**src/rtl/cnn_pkg.sv**
```systemverilog
// cnn_pkg: shared state encoding and geometry helpers for the CNN pipeline blocks
package cnn_pkg;
    typedef enum logic {IDLE, SCAN} pool_state_t;

    function automatic int out_dim(input int in_dim, input int pool, input int stride);
        return (in_dim - pool) / stride + 1;
    endfunction

    function automatic int bits(input int n);
        return n < 2 ? 1 : $clog2(n);
    endfunction
endpackage

```
**src/rtl/pool_addr_gen.sv**
```systemverilog
// pool_addr_gen: walks windows row-major and elements row-major within each window
module pool_addr_gen import cnn_pkg::*; #(
    parameter int in_width = 3,
    parameter int in_height = 3,
    parameter int pool_size = 2,
    parameter int pool_stride = 1,
    localparam int out_w = out_dim(in_width, pool_size, pool_stride),
    localparam int out_h = out_dim(in_height, pool_size, pool_stride),
    localparam int idx_bits = bits(in_width * in_height),
    localparam int slot_bits = bits(out_w * out_h),
    localparam int cnt_bits = bits(in_width > in_height ? in_width : in_height)
) (
    input  logic                 clk_en,
    input  logic                 rst_n,
    input  logic                 step,
    output logic [idx_bits-1:0]  idx,
    output logic [slot_bits-1:0] slot,
    output logic                 first,
    output logic                 last,
    output logic                 last_run
);
    logic [cnt_bits-1:0] kx, ky, ocol, orow;
    logic kx_end, ky_end, ocol_end, orow_end;

    always_comb begin
        kx_end = kx == cnt_bits'(pool_size - 1);
        ky_end = ky == cnt_bits'(pool_size - 1);
        ocol_end = ocol == cnt_bits'(out_w - 1);
        orow_end = orow == cnt_bits'(out_h - 1);
        first = kx == '0 && ky == '0;
        last = kx_end && ky_end;
        last_run = last && ocol_end && orow_end;
        idx = idx_bits'((int'(orow) * pool_stride + int'(ky)) * in_width + int'(ocol) * pool_stride + int'(kx));
        slot = slot_bits'(int'(orow) * out_w + int'(ocol));
    end

    // every counter wraps to zero after the last element, so a new run needs no clear
    always_ff @(posedge clk_en) begin
        if (!rst_n) begin
            kx <= '0;
            ky <= '0;
            ocol <= '0;
            orow <= '0;
        end else if (step) begin
            kx <= kx_end ? '0 : kx + 1'b1;
            if (kx_end) ky <= ky_end ? '0 : ky + 1'b1;
            if (last) ocol <= ocol_end ? '0 : ocol + 1'b1;
            if (last && ocol_end) orow <= orow_end ? '0 : orow + 1'b1;
        end
    end
endmodule

```
**src/rtl/maxpool_relu.sv**
```systemverilog
// maxpool_relu: sequential max pooling with ReLU over a captured conv result map
module maxpool_relu import cnn_pkg::*; #(
    parameter int in_width = 3,
    parameter int in_height = 3,
    parameter int data_width = 6,
    parameter int pool_size = 2,
    parameter int pool_stride = 1,
    localparam int out_width = out_dim(in_width, pool_size, pool_stride),
    localparam int out_height = out_dim(in_height, pool_size, pool_stride),
    localparam int idx_bits = bits(in_width * in_height),
    localparam int slot_bits = bits(out_width * out_height)
) (
    input  logic                                         clk_en,
    input  logic                                         rst_n,
    input  logic                                         pool_en,
    input  logic [in_width*in_height*data_width-1:0]     feature,
    output logic [out_width*out_height*data_width-1:0]   result,
    output logic                                         pool_fin,
    output logic                                         busy
);
    pool_state_t state;
    logic [in_width*in_height*data_width-1:0] fbuf;
    logic signed [data_width-1:0] run_max, elem, cur_max;
    logic [idx_bits-1:0] idx;
    logic [slot_bits-1:0] slot;
    logic first, last, last_run;

    pool_addr_gen #(
        .in_width(in_width),
        .in_height(in_height),
        .pool_size(pool_size),
        .pool_stride(pool_stride)
    ) u_addr (
        .clk_en(clk_en),
        .rst_n(rst_n),
        .step(state == SCAN),
        .idx(idx),
        .slot(slot),
        .first(first),
        .last(last),
        .last_run(last_run)
    );

    always_comb begin
        elem = fbuf[int'(idx)*data_width +: data_width];
        cur_max = (first || elem > run_max) ? elem : run_max;
    end

    always_ff @(posedge clk_en) begin
        if (!rst_n) begin
            state <= IDLE;
            result <= '0;
            run_max <= '0;
            pool_fin <= 1'b0;
            busy <= 1'b0;
        end else begin
            pool_fin <= 1'b0;
            if (state == IDLE) begin
                if (pool_en) begin
                    fbuf <= feature;
                    state <= SCAN;
                    busy <= 1'b1;
                end
            end else begin
                run_max <= cur_max;
                if (last) result[int'(slot)*data_width +: data_width] <= cur_max[data_width-1] ? '0 : cur_max;
                if (last_run) begin
                    state <= IDLE;
                    busy <= 1'b0;
                    pool_fin <= 1'b1;
                end
            end
        end
    end
endmodule
```
**config.mk**
```make
export PLATFORM = ihp-sg13g2
export DESIGN_NAME = maxpool_relu
export DESIGN_NICKNAME = d
export VERILOG_FILES = /design/src/rtl/cnn_pkg.sv /design/src/rtl/pool_addr_gen.sv /design/src/rtl/maxpool_relu.sv
export SDC_FILE = /design/constraint.sdc
export NUM_CORES = 1
export LEC_CHECK = 0
export BUFFER_PORTS_ARGS = -buffer_cell sg13g2_buf_4
export CAP_MARGIN = 20
export CELL_PAD_IN_SITES_DETAIL_PLACEMENT = 0
export CELL_PAD_IN_SITES_GLOBAL_PLACEMENT = 2
export CORE_UTILIZATION = 36
export CTS_CLUSTER_DIAMETER = 100
export CTS_CLUSTER_SIZE = 7
export DETAILED_ROUTE_END_ITERATION = 7
export PLACE_DENSITY_LB_ADDON = 0.1
export SYNTH_ARGS = -nofsm -noshare
export SYNTH_HDL_FRONTEND = slang
export SYNTH_SLANG_ARGS = --single-unit
```
**constraint.sdc**
```tcl
create_clock -name clk_en -period 2.6 [get_ports clk_en]
set_clock_uncertainty 0.2 [all_clocks]
set_input_delay 0.39 -clock clk_en [delete_from_list [all_inputs] [get_ports clk_en]]
set_output_delay 0.39 -clock clk_en [all_outputs]
set_load 0.02 [all_outputs]
```
# Yosys cells after proc, flatten, opt, wreduce, memory -nomap -nowiden
# Index checks and enable logic that the tools add are counted.
[totals]
reg_bits = 95
latchBits = 0
ram_bits = 0
romBits = 0
output_inout_bits = 26
word_cells = 60
mem_count = 0
[classes]
add_sub_neg = 9
n_mul = 3
div_mod_pow = 0
n_lt_le_gt_ge = 1
n_eq_ne = 5
n_shift = 3
muxes = 14
n_bitwise = 1
n_reduce_logical = 14
[op_table]
columns = ["op", "n"]
rows = [
  ["$shiftx A54 B8 Y6", 1],
  ["$neg A5 Y33", 1],
  ["$shift A6 B33 Y24 const A", 1],
  ["$shiftx A6 B33 Y24", 1],
  ["$mul A32 B3 Y4 const B", 1],
  ["$bwmux W24", 1],
  ["$reduce_and A2 Y1", 5],
  ["$add A2 B1 Y2 const B", 4],
  ["$add A4 B3 Y4", 2],
  ["$eq A2 B1 Y1 const B", 4],
  ["$mux W2", 4],
  ["$mux W1", 7],
  ["$gt A6 B6 Y1", 1],
  ["$mul A4 B2 Y6 const B", 1],
  ["$mux W6", 1],
  ["$mux W5", 1],
  ["$logic_and A1 B1 Y1", 4],
  ["$logic_not A2 Y1", 2],
  ["$mul A2 B2 Y4 const B", 1],
  ["$add A2 B2 Y3", 1],
  ["$reduce_and A3 Y1", 1],
  ["$add A2 B2 Y2", 1],
  ["$ne A2 B1 Y1 const B", 1],
  ["$reduce_bool A2 Y1", 1],
  ["2 further kinds", 2],
]

# Longest topological paths before layout
# Gate-level depths: netlist of run 1.
[depth]
depth_word = 12
depth_mapped = 16
mapped_depth_nobuf = 13

# Hierarchy
# Synthesis of run 1 repeated with hierarchy kept, for this count alone.
[hier_totals]
hier_cells = 446
area_unflattened_um2 = 8677.6
[modules_own_cells]
columns = ["mod", "instances", "cells_each", "area_per_inst_um2"]
rows = [
  ["maxpool_relu", 1, 354, 7380.3],
  ["pool_addr_gen", 1, 92, 1297.3],
]

# Worst setup path after synthesis of run 1
# Ideal clock, no wire load.
[synth_path]
kind = "flip-flop to flip-flop"
start = "register u_addr.orow[0]"
end = "register run_max[2]"
t_arrival_ps = 2306
required_ps = 2279
setup_slack_ps = -28
stages_incl_launch_ff = 17
synth_period_minus_slack_ps = 2628
path_cell_list = "dfrbpq_1 buf_16 xnor2_1 xnor2_1 buf_4 buf_16 mux2_1 nand2b_1 a21oi_1 nor4_2 a22oi_1 or3_1 a221oi_1 a22oi_1 nor4_2 nand4_1 nand3_1"
[synth_between]
elab_chain_len = 9
[synth_lines]
columns = ["element", "line_no", "text"]
rows = [
  ["start: declaration", "pool_addr_gen.sv:22", "logic [cnt_bits-1:0] kx, ky, ocol, orow;"],
  ["start signal: assignment", "pool_addr_gen.sv:48", "if (last && ocol_end) orow <= orow_end ? '0 : orow + 1'b1;"],
  ["$add A2 B2 Y3 *", "pool_addr_gen.sv:33", "idx = idx_bits'((int'(orow) * pool_stride + int'(ky)) * in_width + int'(ocol) * pool_stride + int'(kx));"],
  ["$mul A32 B3 Y4 *", "pool_addr_gen.sv:33", ""],
  ["$add A4 B3 Y4 * (2 in a row)", "pool_addr_gen.sv:33", ""],
  ["$mul A4 B2 Y6 *", "maxpool_relu.sv:45", "elem = fbuf[int'(idx)*data_width +: data_width];"],
  ["$shiftx A54 B8 Y6 *", "maxpool_relu.sv:45", ""],
  ["$gt A6 B6 Y1", "maxpool_relu.sv:46", "cur_max = (first || elem > run_max) ? elem : run_max;"],
  ["$logic_or A1 B1 Y1", "maxpool_relu.sv:46", ""],
  ["$mux W6 *", "maxpool_relu.sv:46", ""],
  ["end signal: assignment", "maxpool_relu.sv:65", "run_max <= cur_max;"],
  ["end: declaration", "maxpool_relu.sv:23", "logic signed [data_width-1:0] run_max, elem, cur_max;"],
]
# Every way passes the cells marked *; elsewhere a longest branch is shown, timed or not.
# A chain may end at the register's enable or synchronous reset.

# Worst setup path after layout of run 1
[layout_path]
start = "register u_addr.orow[1]"
end = "register run_max[3]"
# Same word-level chain as after synthesis.

==> results of run 1 <==
==> stage by stage <==
stage	util	cells	instance area (µm²)	hold WS (ps)	power [W]
after floorplan	-	599	10100	97.0	0.00277
after global placement	0.459	742	11800	103	0.00303
after detailed placement	0.459	742	11800	110	0.00304
after CTS	0.501	800	12800	54.4	0.00452
after global routing	0.506	806	13000	44.2	0.00470
final	0.506	806	13000	75.1	0.00451
==> synth_stat cells (8+ instances only) <==
master | n | area (µm²)
a21o_1 | 9 | 114
a21oi_1 | 35 | 318
a22oi_1 | 14 | 152
and2_1 | 15 | 136
buf_1 | 31 | 225
dfrbpq_1 | 91 | 4460
inv_1 | 12 | 65.3
mux2_1 | 82 | 1490
mux4_1 | 8 | 305
nand2_1 | 27 | 196
nand2b_1 | 12 | 109
nand3_1 | 23 | 209
nand4_1 | 9 | 98.0
nor2_1 | 24 | 174
nor2b_1 | 9 | 81.6
o21ai_1 | 31 | 281
or2_1 | 8 | 72.6
xnor2_1 | 11 | 160
==> per-layer routing <==
| layer | routed length, µm | track usage |
|---|---|---|
| Metal5 | 57 | 0 |
| Metal4 | 580 | 0.000457 |
| Metal3 | 9450 | 0.120 |
| Metal2 | 9620 | 0.164 |
==> report_power, final <==
part	total (W)	internal (W)	switching, W
Sequential	0.00224	0.00216	0.0000862
Combinational	0.000841	0.000458	0.000383
Clock	0.00142	0.000970	0.000452
Total	0.00451	0.00358	0.000921
==> worst min path at each step <==
stage,startpoint,to,slack [ps]
global route,feature[28],fbuf[28]$_DFFE_PP_,40
floorplan,fbuf[51]$_DFFE_PP_,fbuf[51]$_DFFE_PP_,100
finish,feature[46],fbuf[46]$_DFFE_PP_,80
detailed placement,fbuf[45]$_DFFE_PP_,fbuf[45]$_DFFE_PP_,110
CTS,feature[46],fbuf[46]$_DFFE_PP_,50
global placement,u_addr.orow[0]$_SDFFE_PN0P_,u_addr.orow[1]$_SDFFE_PN0P_,100
==> flip-flops by register name, summed over array words and instances, names as in the netlist <==
| name | count |
|---|---|
| u_addr.kx | 2 |
| state | 1 |
| u_addr.ky | 2 |
| u_addr.orow | 2 |
| run_max | 6 |
| pool_fin | 1 |
| fbuf | 54 |
| result | 20 |
| u_addr.ocol | 2 |
| busy | 1 |
==> area by class of cell <==
| class | instances | area (µm²) |
|---|---|---|
| sequential | 91 | 4460 |
| clock inverter | 5 | 27.2 |
| multi-input combinational | 359 | 4560 |
| inverter | 13 | 72.6 |
| fill | 1461 | 12600 |
| tie | 95 | 689 |
| clock buffer | 27 | 822 |
| timing repair buffer | 216 | 2320 |
==> repair_timing <==
action,in CTS,in global routing
pin swaps,24,14
setup buffers,26,8
resized for setup,6,18
endpoints found under the setup margin,25,25
hold buffers,0,0
==> kinds of logic (layout without fill, tap and decap cells) <==
| group | after synthesis | in the layout | share of synthesized area |
|---|---|---|---|
| compound gates | 97 | 97 | 0.104 |
| flops | 91 | 91 | 0.472 |
| other cells | 2 | 95 | 0.00154 |
| buf+inv | 54 | 261 | 0.0521 |
| simple gates | 154 | 154 | 0.152 |
| xor+xnor | 17 | 17 | 0.0261 |
| mux | 91 | 91 | 0.192 |
==> results.py, run 1 <==
metrics = {
    "drt": {
        "dr.pass1.iters": 4,
        "drc_errors": 0,
        "wl_per_cell_um": 24.4,
        "ant_nets": 0,
        "first_iter_violations": 186,
        "via_per_inst": 5.45,
        "vias": 4389,
        "drt_wl_total_um": 19700,
    },
    "setup_path": {
        "crit_arrival_ps": 2740,
        "cp_max_fo": 8,
        "worstRegToRegCells": 17,
        "worstReg2RegEnd": "run_max[3]$_SDFFE_PN0P_",
        "cpPeakStageDelay_ps": 220,
        "crit_type": "reg2reg",
        "start_kind": "flop",
        "critPathBufInv": 4,
        "crit_start": "u_addr.orow[1]$_SDFFE_PN0P_",
        "crit_family": "simple AND/OR/NAND/NOR gates",
        "r2r-start": "u_addr.orow[1]$_SDFFE_PN0P_",
        "required_ps": 2580,
        "crit_path_end_kind": "flop",
        "path_cells": "nand2b_1 -> mux2_1 -> a221oi_1 -> buf_2 -> buf_2 -> a21o_1 -> a21oi_1 -> nor4_2 -> a22oi_1 -> or3_1 -> a221oi_1 -> buf_1 -> a22oi_1 -> nor4_2 -> buf_2 -> nand4_1 -> nand3_1",
        "cp.depth": 17,
        "crit_top_cell": "buf_2",
        "crit_end": "run_max[3]$_SDFFE_PN0P_",
        "slowest_stage": "nor4_2",
        "ff2ff_setup_slack_ps": -160,
    },
    "floorplanning": {
        "chipHeight_um": 197,
        "initial_core_util": 0.369,
        "die_area_um2": 38800,
        "core_area_um2": 25600,
        "taps": 0,
        "rows": 42,
        "die_x_um": 197,
        "ios": 83,
    },
    "logic_synthesis": {
        "synth_area_um2": 9440,
        "synth_cell_types": 39,
        "synthFlopType": "dfrbpq_1",
        "ys_warn_count": 1,
        "synthCells": 506,
        "ys_seq_elements": 91,
        "syn_avg_cell_area_um2": 18.7,
        "yosysSeqAreaShare": 0.472,
    },
    "clocking": {
        "htree_levels": 4,
        "clk_pin_slew_worst_paths_ps": 30,
        "cts_tree": "built",
        "cts_buffers": 17,
        "clock_sink_count": 91,
        "clk_latency_ps": 300,
        "root_buffer": "buf_8",
        "cts_buffer_depth": 2,
    },
    "grt": {
        "grt_pass1_vias": 4669,
        "antenna_found_initial": 0,
        "grt_overflow": 0,
        "grt_max_degree": 17,
        "grt_pass1_wl_um": 30800,
        "grt.total_usage": 0.0698,
    },
    "timing": {
        "maxSlewHeadroom": 0.895,
        "max_freq_ghz": 0.363,
        "drv_fanout": 1,
        "final.setup.worst_slack_ps": -155,
        "rsz0062_at_grt": "true",
        "worst_pin_slew_ps": 262,
        "period_minus_slack_ps": 2760,
        "totalNegativeSetupSlack_ps": -2880,
        "hold_violations": 0,
        "setup_violations": 21,
        "final.period_utilization": 1.06,
        "finalMaxSlewViolations": 0,
    },
    "finish": {
        "drive_gt1_frac": 0.191,
        "final_common_cell": "buf_1",
        "n_antenna_cell": 0,
        "most-common-layout-cells": "buf_1, tiehi, dfrbpq_1, mux2_1, buf_4",
        "syn2layout_area_growth_pct": 37.3,
        "layout.nets": 850,
    },
    "place": {
        "port_buffers": 78,
        "pre_cts_slack_ps": -228,
        "place_hpwl_um": 15500,
        "gp_congestion": 0.550,
    },
    "job": {
        "drv_cap": 0,
    },
    "hold_path": {
        "holdPathStages": 2,
        "min_path_type": "in2reg",
    },
    "pwr": {
        "power_density_nw_per_um2": 348,
        "leakagePower_nw": 879,
        "ir_drop_uv": 4660,
    },
    "status": {
        "violations": "fanout limit, setup timing",
        "status": "finished, violations left",
    },
}
Note: power is estimated with default switching activity, not from simulation.
==> run 2: changes to the inputs <==
==> constraint.sdc (replaced) <==
create_clock -name clk_en -period 2.6 [get_ports clk_en]
set_clock_uncertainty 0.2 [all_clocks]
set_input_delay 0.52 -clock clk_en [delete_from_list [all_inputs] [get_ports clk_en]]
set_output_delay 0.52 -clock clk_en [all_outputs]
set_load 0.02 [all_outputs]
==> results.py, run 2 (synthesis gave the netlist of run 1 again) <==
metrics = {
    "pwr": {
        "leakagePower_nw": 877,
        "intPower_w": 0.00360,
        "power_density_nw_per_um2": 348,
        "ir_drop_uv": 6760,
        "seq_power_share": 0.496,
        "pwr-share-comb": 0.190,
        "clkPwrFrac": 0.314,
        "p_sw_w": 0.000923,
        "swShare": 0.204,
    },
    "grt": {
        "grt_max_degree": 17,
        "antenna_found_initial": 0,
        "grt_pass1_wl_um": 30900,
        "grt_pass1_vias": 4720,
        "grt_overflow": 0,
        "grt.total_usage": 0.0700,
    },
    "setup_path": {
        "r2r-start": "u_addr.orow[1]$_SDFFE_PN0P_",
        "slowest_stage": "dfrbpq_2",
        "crit_start": "u_addr.orow[1]$_SDFFE_PN0P_",
        "required_ps": 2580,
        "crit_family": "simple AND/OR/NAND/NOR gates",
        "critPathBufInv": 5,
        "crit_path_end_kind": "flop",
        "ff2ff_setup_slack_ps": -80,
        "cpPeakStageDelay_ps": 200,
        "path_cells": "nand2b_1 -> buf_1 -> mux2_1 -> o21ai_1 -> buf_8 -> a21o_1 -> a21oi_2 -> nor4_2 -> buf_1 -> a22oi_1 -> or3_1 -> a221oi_1 -> buf_2 -> a22oi_1 -> nor4_2 -> buf_2 -> or2_1 -> nand3_1",
        "worstRegToRegCells": 18,
        "start_kind": "flop",
        "cp_max_fo": 8,
        "worstReg2RegEnd": "run_max[1]$_SDFFE_PN0P_",
        "crit_arrival_ps": 2660,
        "crit_type": "reg2reg",
    },
    "hold_path": {
        "min_from": "fbuf[7]$_DFFE_PP_",
        "holdPathStages": 1,
        "min_path_type": "reg2reg",
        "hold_end": "fbuf[7]$_DFFE_PP_",
    },
    "floorplanning": {
        "rows": 42,
        "die_area_um2": 38800,
        "die_x_um": 197,
        "ios": 83,
        "core_area_um2": 25600,
        "taps": 0,
        "chipHeight_um": 197,
        "initial_core_util": 0.369,
    },
    "timing": {
        "setup_violations": 21,
        "worst_pin_slew_ps": 270,
        "rsz0062_at_grt": "true",
        "hold_violations": 0,
        "fin_worst_hold_slack_ps": 115,
        "period_minus_slack_ps": 2680,
        "final.period_utilization": 1.03,
        "maxSlewHeadroom": 0.892,
        "max_freq_ghz": 0.373,
        "finalMaxSlewViolations": 0,
        "final.setup.worst_slack_ps": -80.4,
        "drv_fanout": 1,
    },
    "drt": {
        "wl_metal2_um": 9550,
        "wl_per_cell_um": 24.0,
        "dr_wl_metal4_um": 617,
        "via_per_inst": 5.45,
        "ant_nets": 0,
        "wl_metal3_um": 9360,
        "vias": 4432,
        "drc_errors": 0,
        "first_iter_violations": 185,
        "dr.pass1.iters": 4,
        "drt_wl_total_um": 19500,
    },
    "status": {
        "violations": "fanout limit, setup timing",
        "status": "finished, violations left",
    },
    "place": {
        "gp_congestion": 0.551,
        "place_hpwl_um": 15600,
        "port_buffers": 78,
        "pre_cts_slack_ps": -228,
        "dp_cells": 742,
        "dpl-instance-area_um2": 11800,
    },
    "finish": {
        "fin_area_um2": 13000,
        "syn2layout_area_growth_pct": 37.7,
        "largest_registers": "fbuf (54), result (20), run_max (6)",
        "most-common-layout-cells": "buf_1, tiehi, dfrbpq_1, mux2_1, buf_4",
        "drive_gt1_frac": 0.186,
        "regMostFlops": "fbuf",
        "final_common_cell": "buf_1",
        "layout.nets": 857,
        "largest_reg_flops": 54,
        "utilization": 0.508,
        "n_antenna_cell": 0,
        "stdcell_count": 813,
    },
    "clocking": {
        "clock_sink_count": 91,
        "clk_latency_ps": 300,
        "ctsHoldBuffers": 0,
        "cts_buffers": 17,
        "cts_buffer_depth": 2,
        "root_buffer": "buf_8",
        "htree_levels": 4,
        "clk_pin_slew_worst_paths_ps": 30,
        "cts_tree": "built",
    },
    "job": {
        "drv_cap": 0,
    },
}
-- run 2: changes by cell type in the layout (fill, tap and decap cells not counted), sizes merged --
| cell | change |
|---|---|
| buf | +7 |
-- run 2: how the worst max path moves through the flow --
stage                                   end  slack (ps)  cells past startpoint
global route         result[8]$_SDFFE_PN0P_        -330                     17
floorplan           run_max[2]$_SDFFE_PN0P_           3                     16
finish              run_max[1]$_SDFFE_PN0P_         -80                     18
CTS                 run_max[1]$_SDFFE_PN0P_         -70                     17
detailed placement   result[1]$_SDFFE_PN0P_        -230                     14
global placement    result[19]$_SDFFE_PN0P_        -220                     14
-- run 2: per-stage QoR --
stage                     TNS, ps  power (W)
after floorplan                 0    0.00277
after global placement      -4230    0.00303
after detailed placement    -4570    0.00304
after CTS                   -1100    0.00454
after global routing        -7110    0.00472
final                       -1360    0.00452
-- run 2: final cells by class --
class	count	area (µm²)
Clock inverter	5	27.2
Tie cell	95	689
Clock buffer	27	822
Fill cell	1465	12600
Timing Repair Buffer	223	2380
Multi-Input combinational cell	359	4540
Inverter	13	72.6
Sequential cell	91	4470
-- run 2: timing repair --
item | in CTS | in global routing
hold endpoints to repair | 0 | 0
pin swaps | 32 | 9
cloned | 0 | 0
gates resized for setup | 17 | 5
setup endpoints to repair | 25 | 25
setup buffers | 36 | 4
-- run 2: power by group through the flow --
stage / registers (W) / logic, W / clock network [W]
finish: 0.00224 / 0.000859 / 0.00142
CTS: 0.00225 / 0.000840 / 0.00145
global route: 0.00226 / 0.000945 / 0.00151
global placement: 0.00226 / 0.000768 / 0
detailed placement: 0.00226 / 0.000778 / 0
floorplan: 0.00222 / 0.000550 / 0
-- run 2: per-layer routing --
| metal | up-vias | share of wire | global-route usage |
|---|---|---|---|
| Metal4 | 0 | 0.032 | 0.00377 |
| Metal2 | 1945 | 0.49 | 0.161 |
| Metal5 | - | 0 | 0 |
| Metal1 | 2404 | - | - |
| Metal3 | 83 | 0.48 | 0.120 |
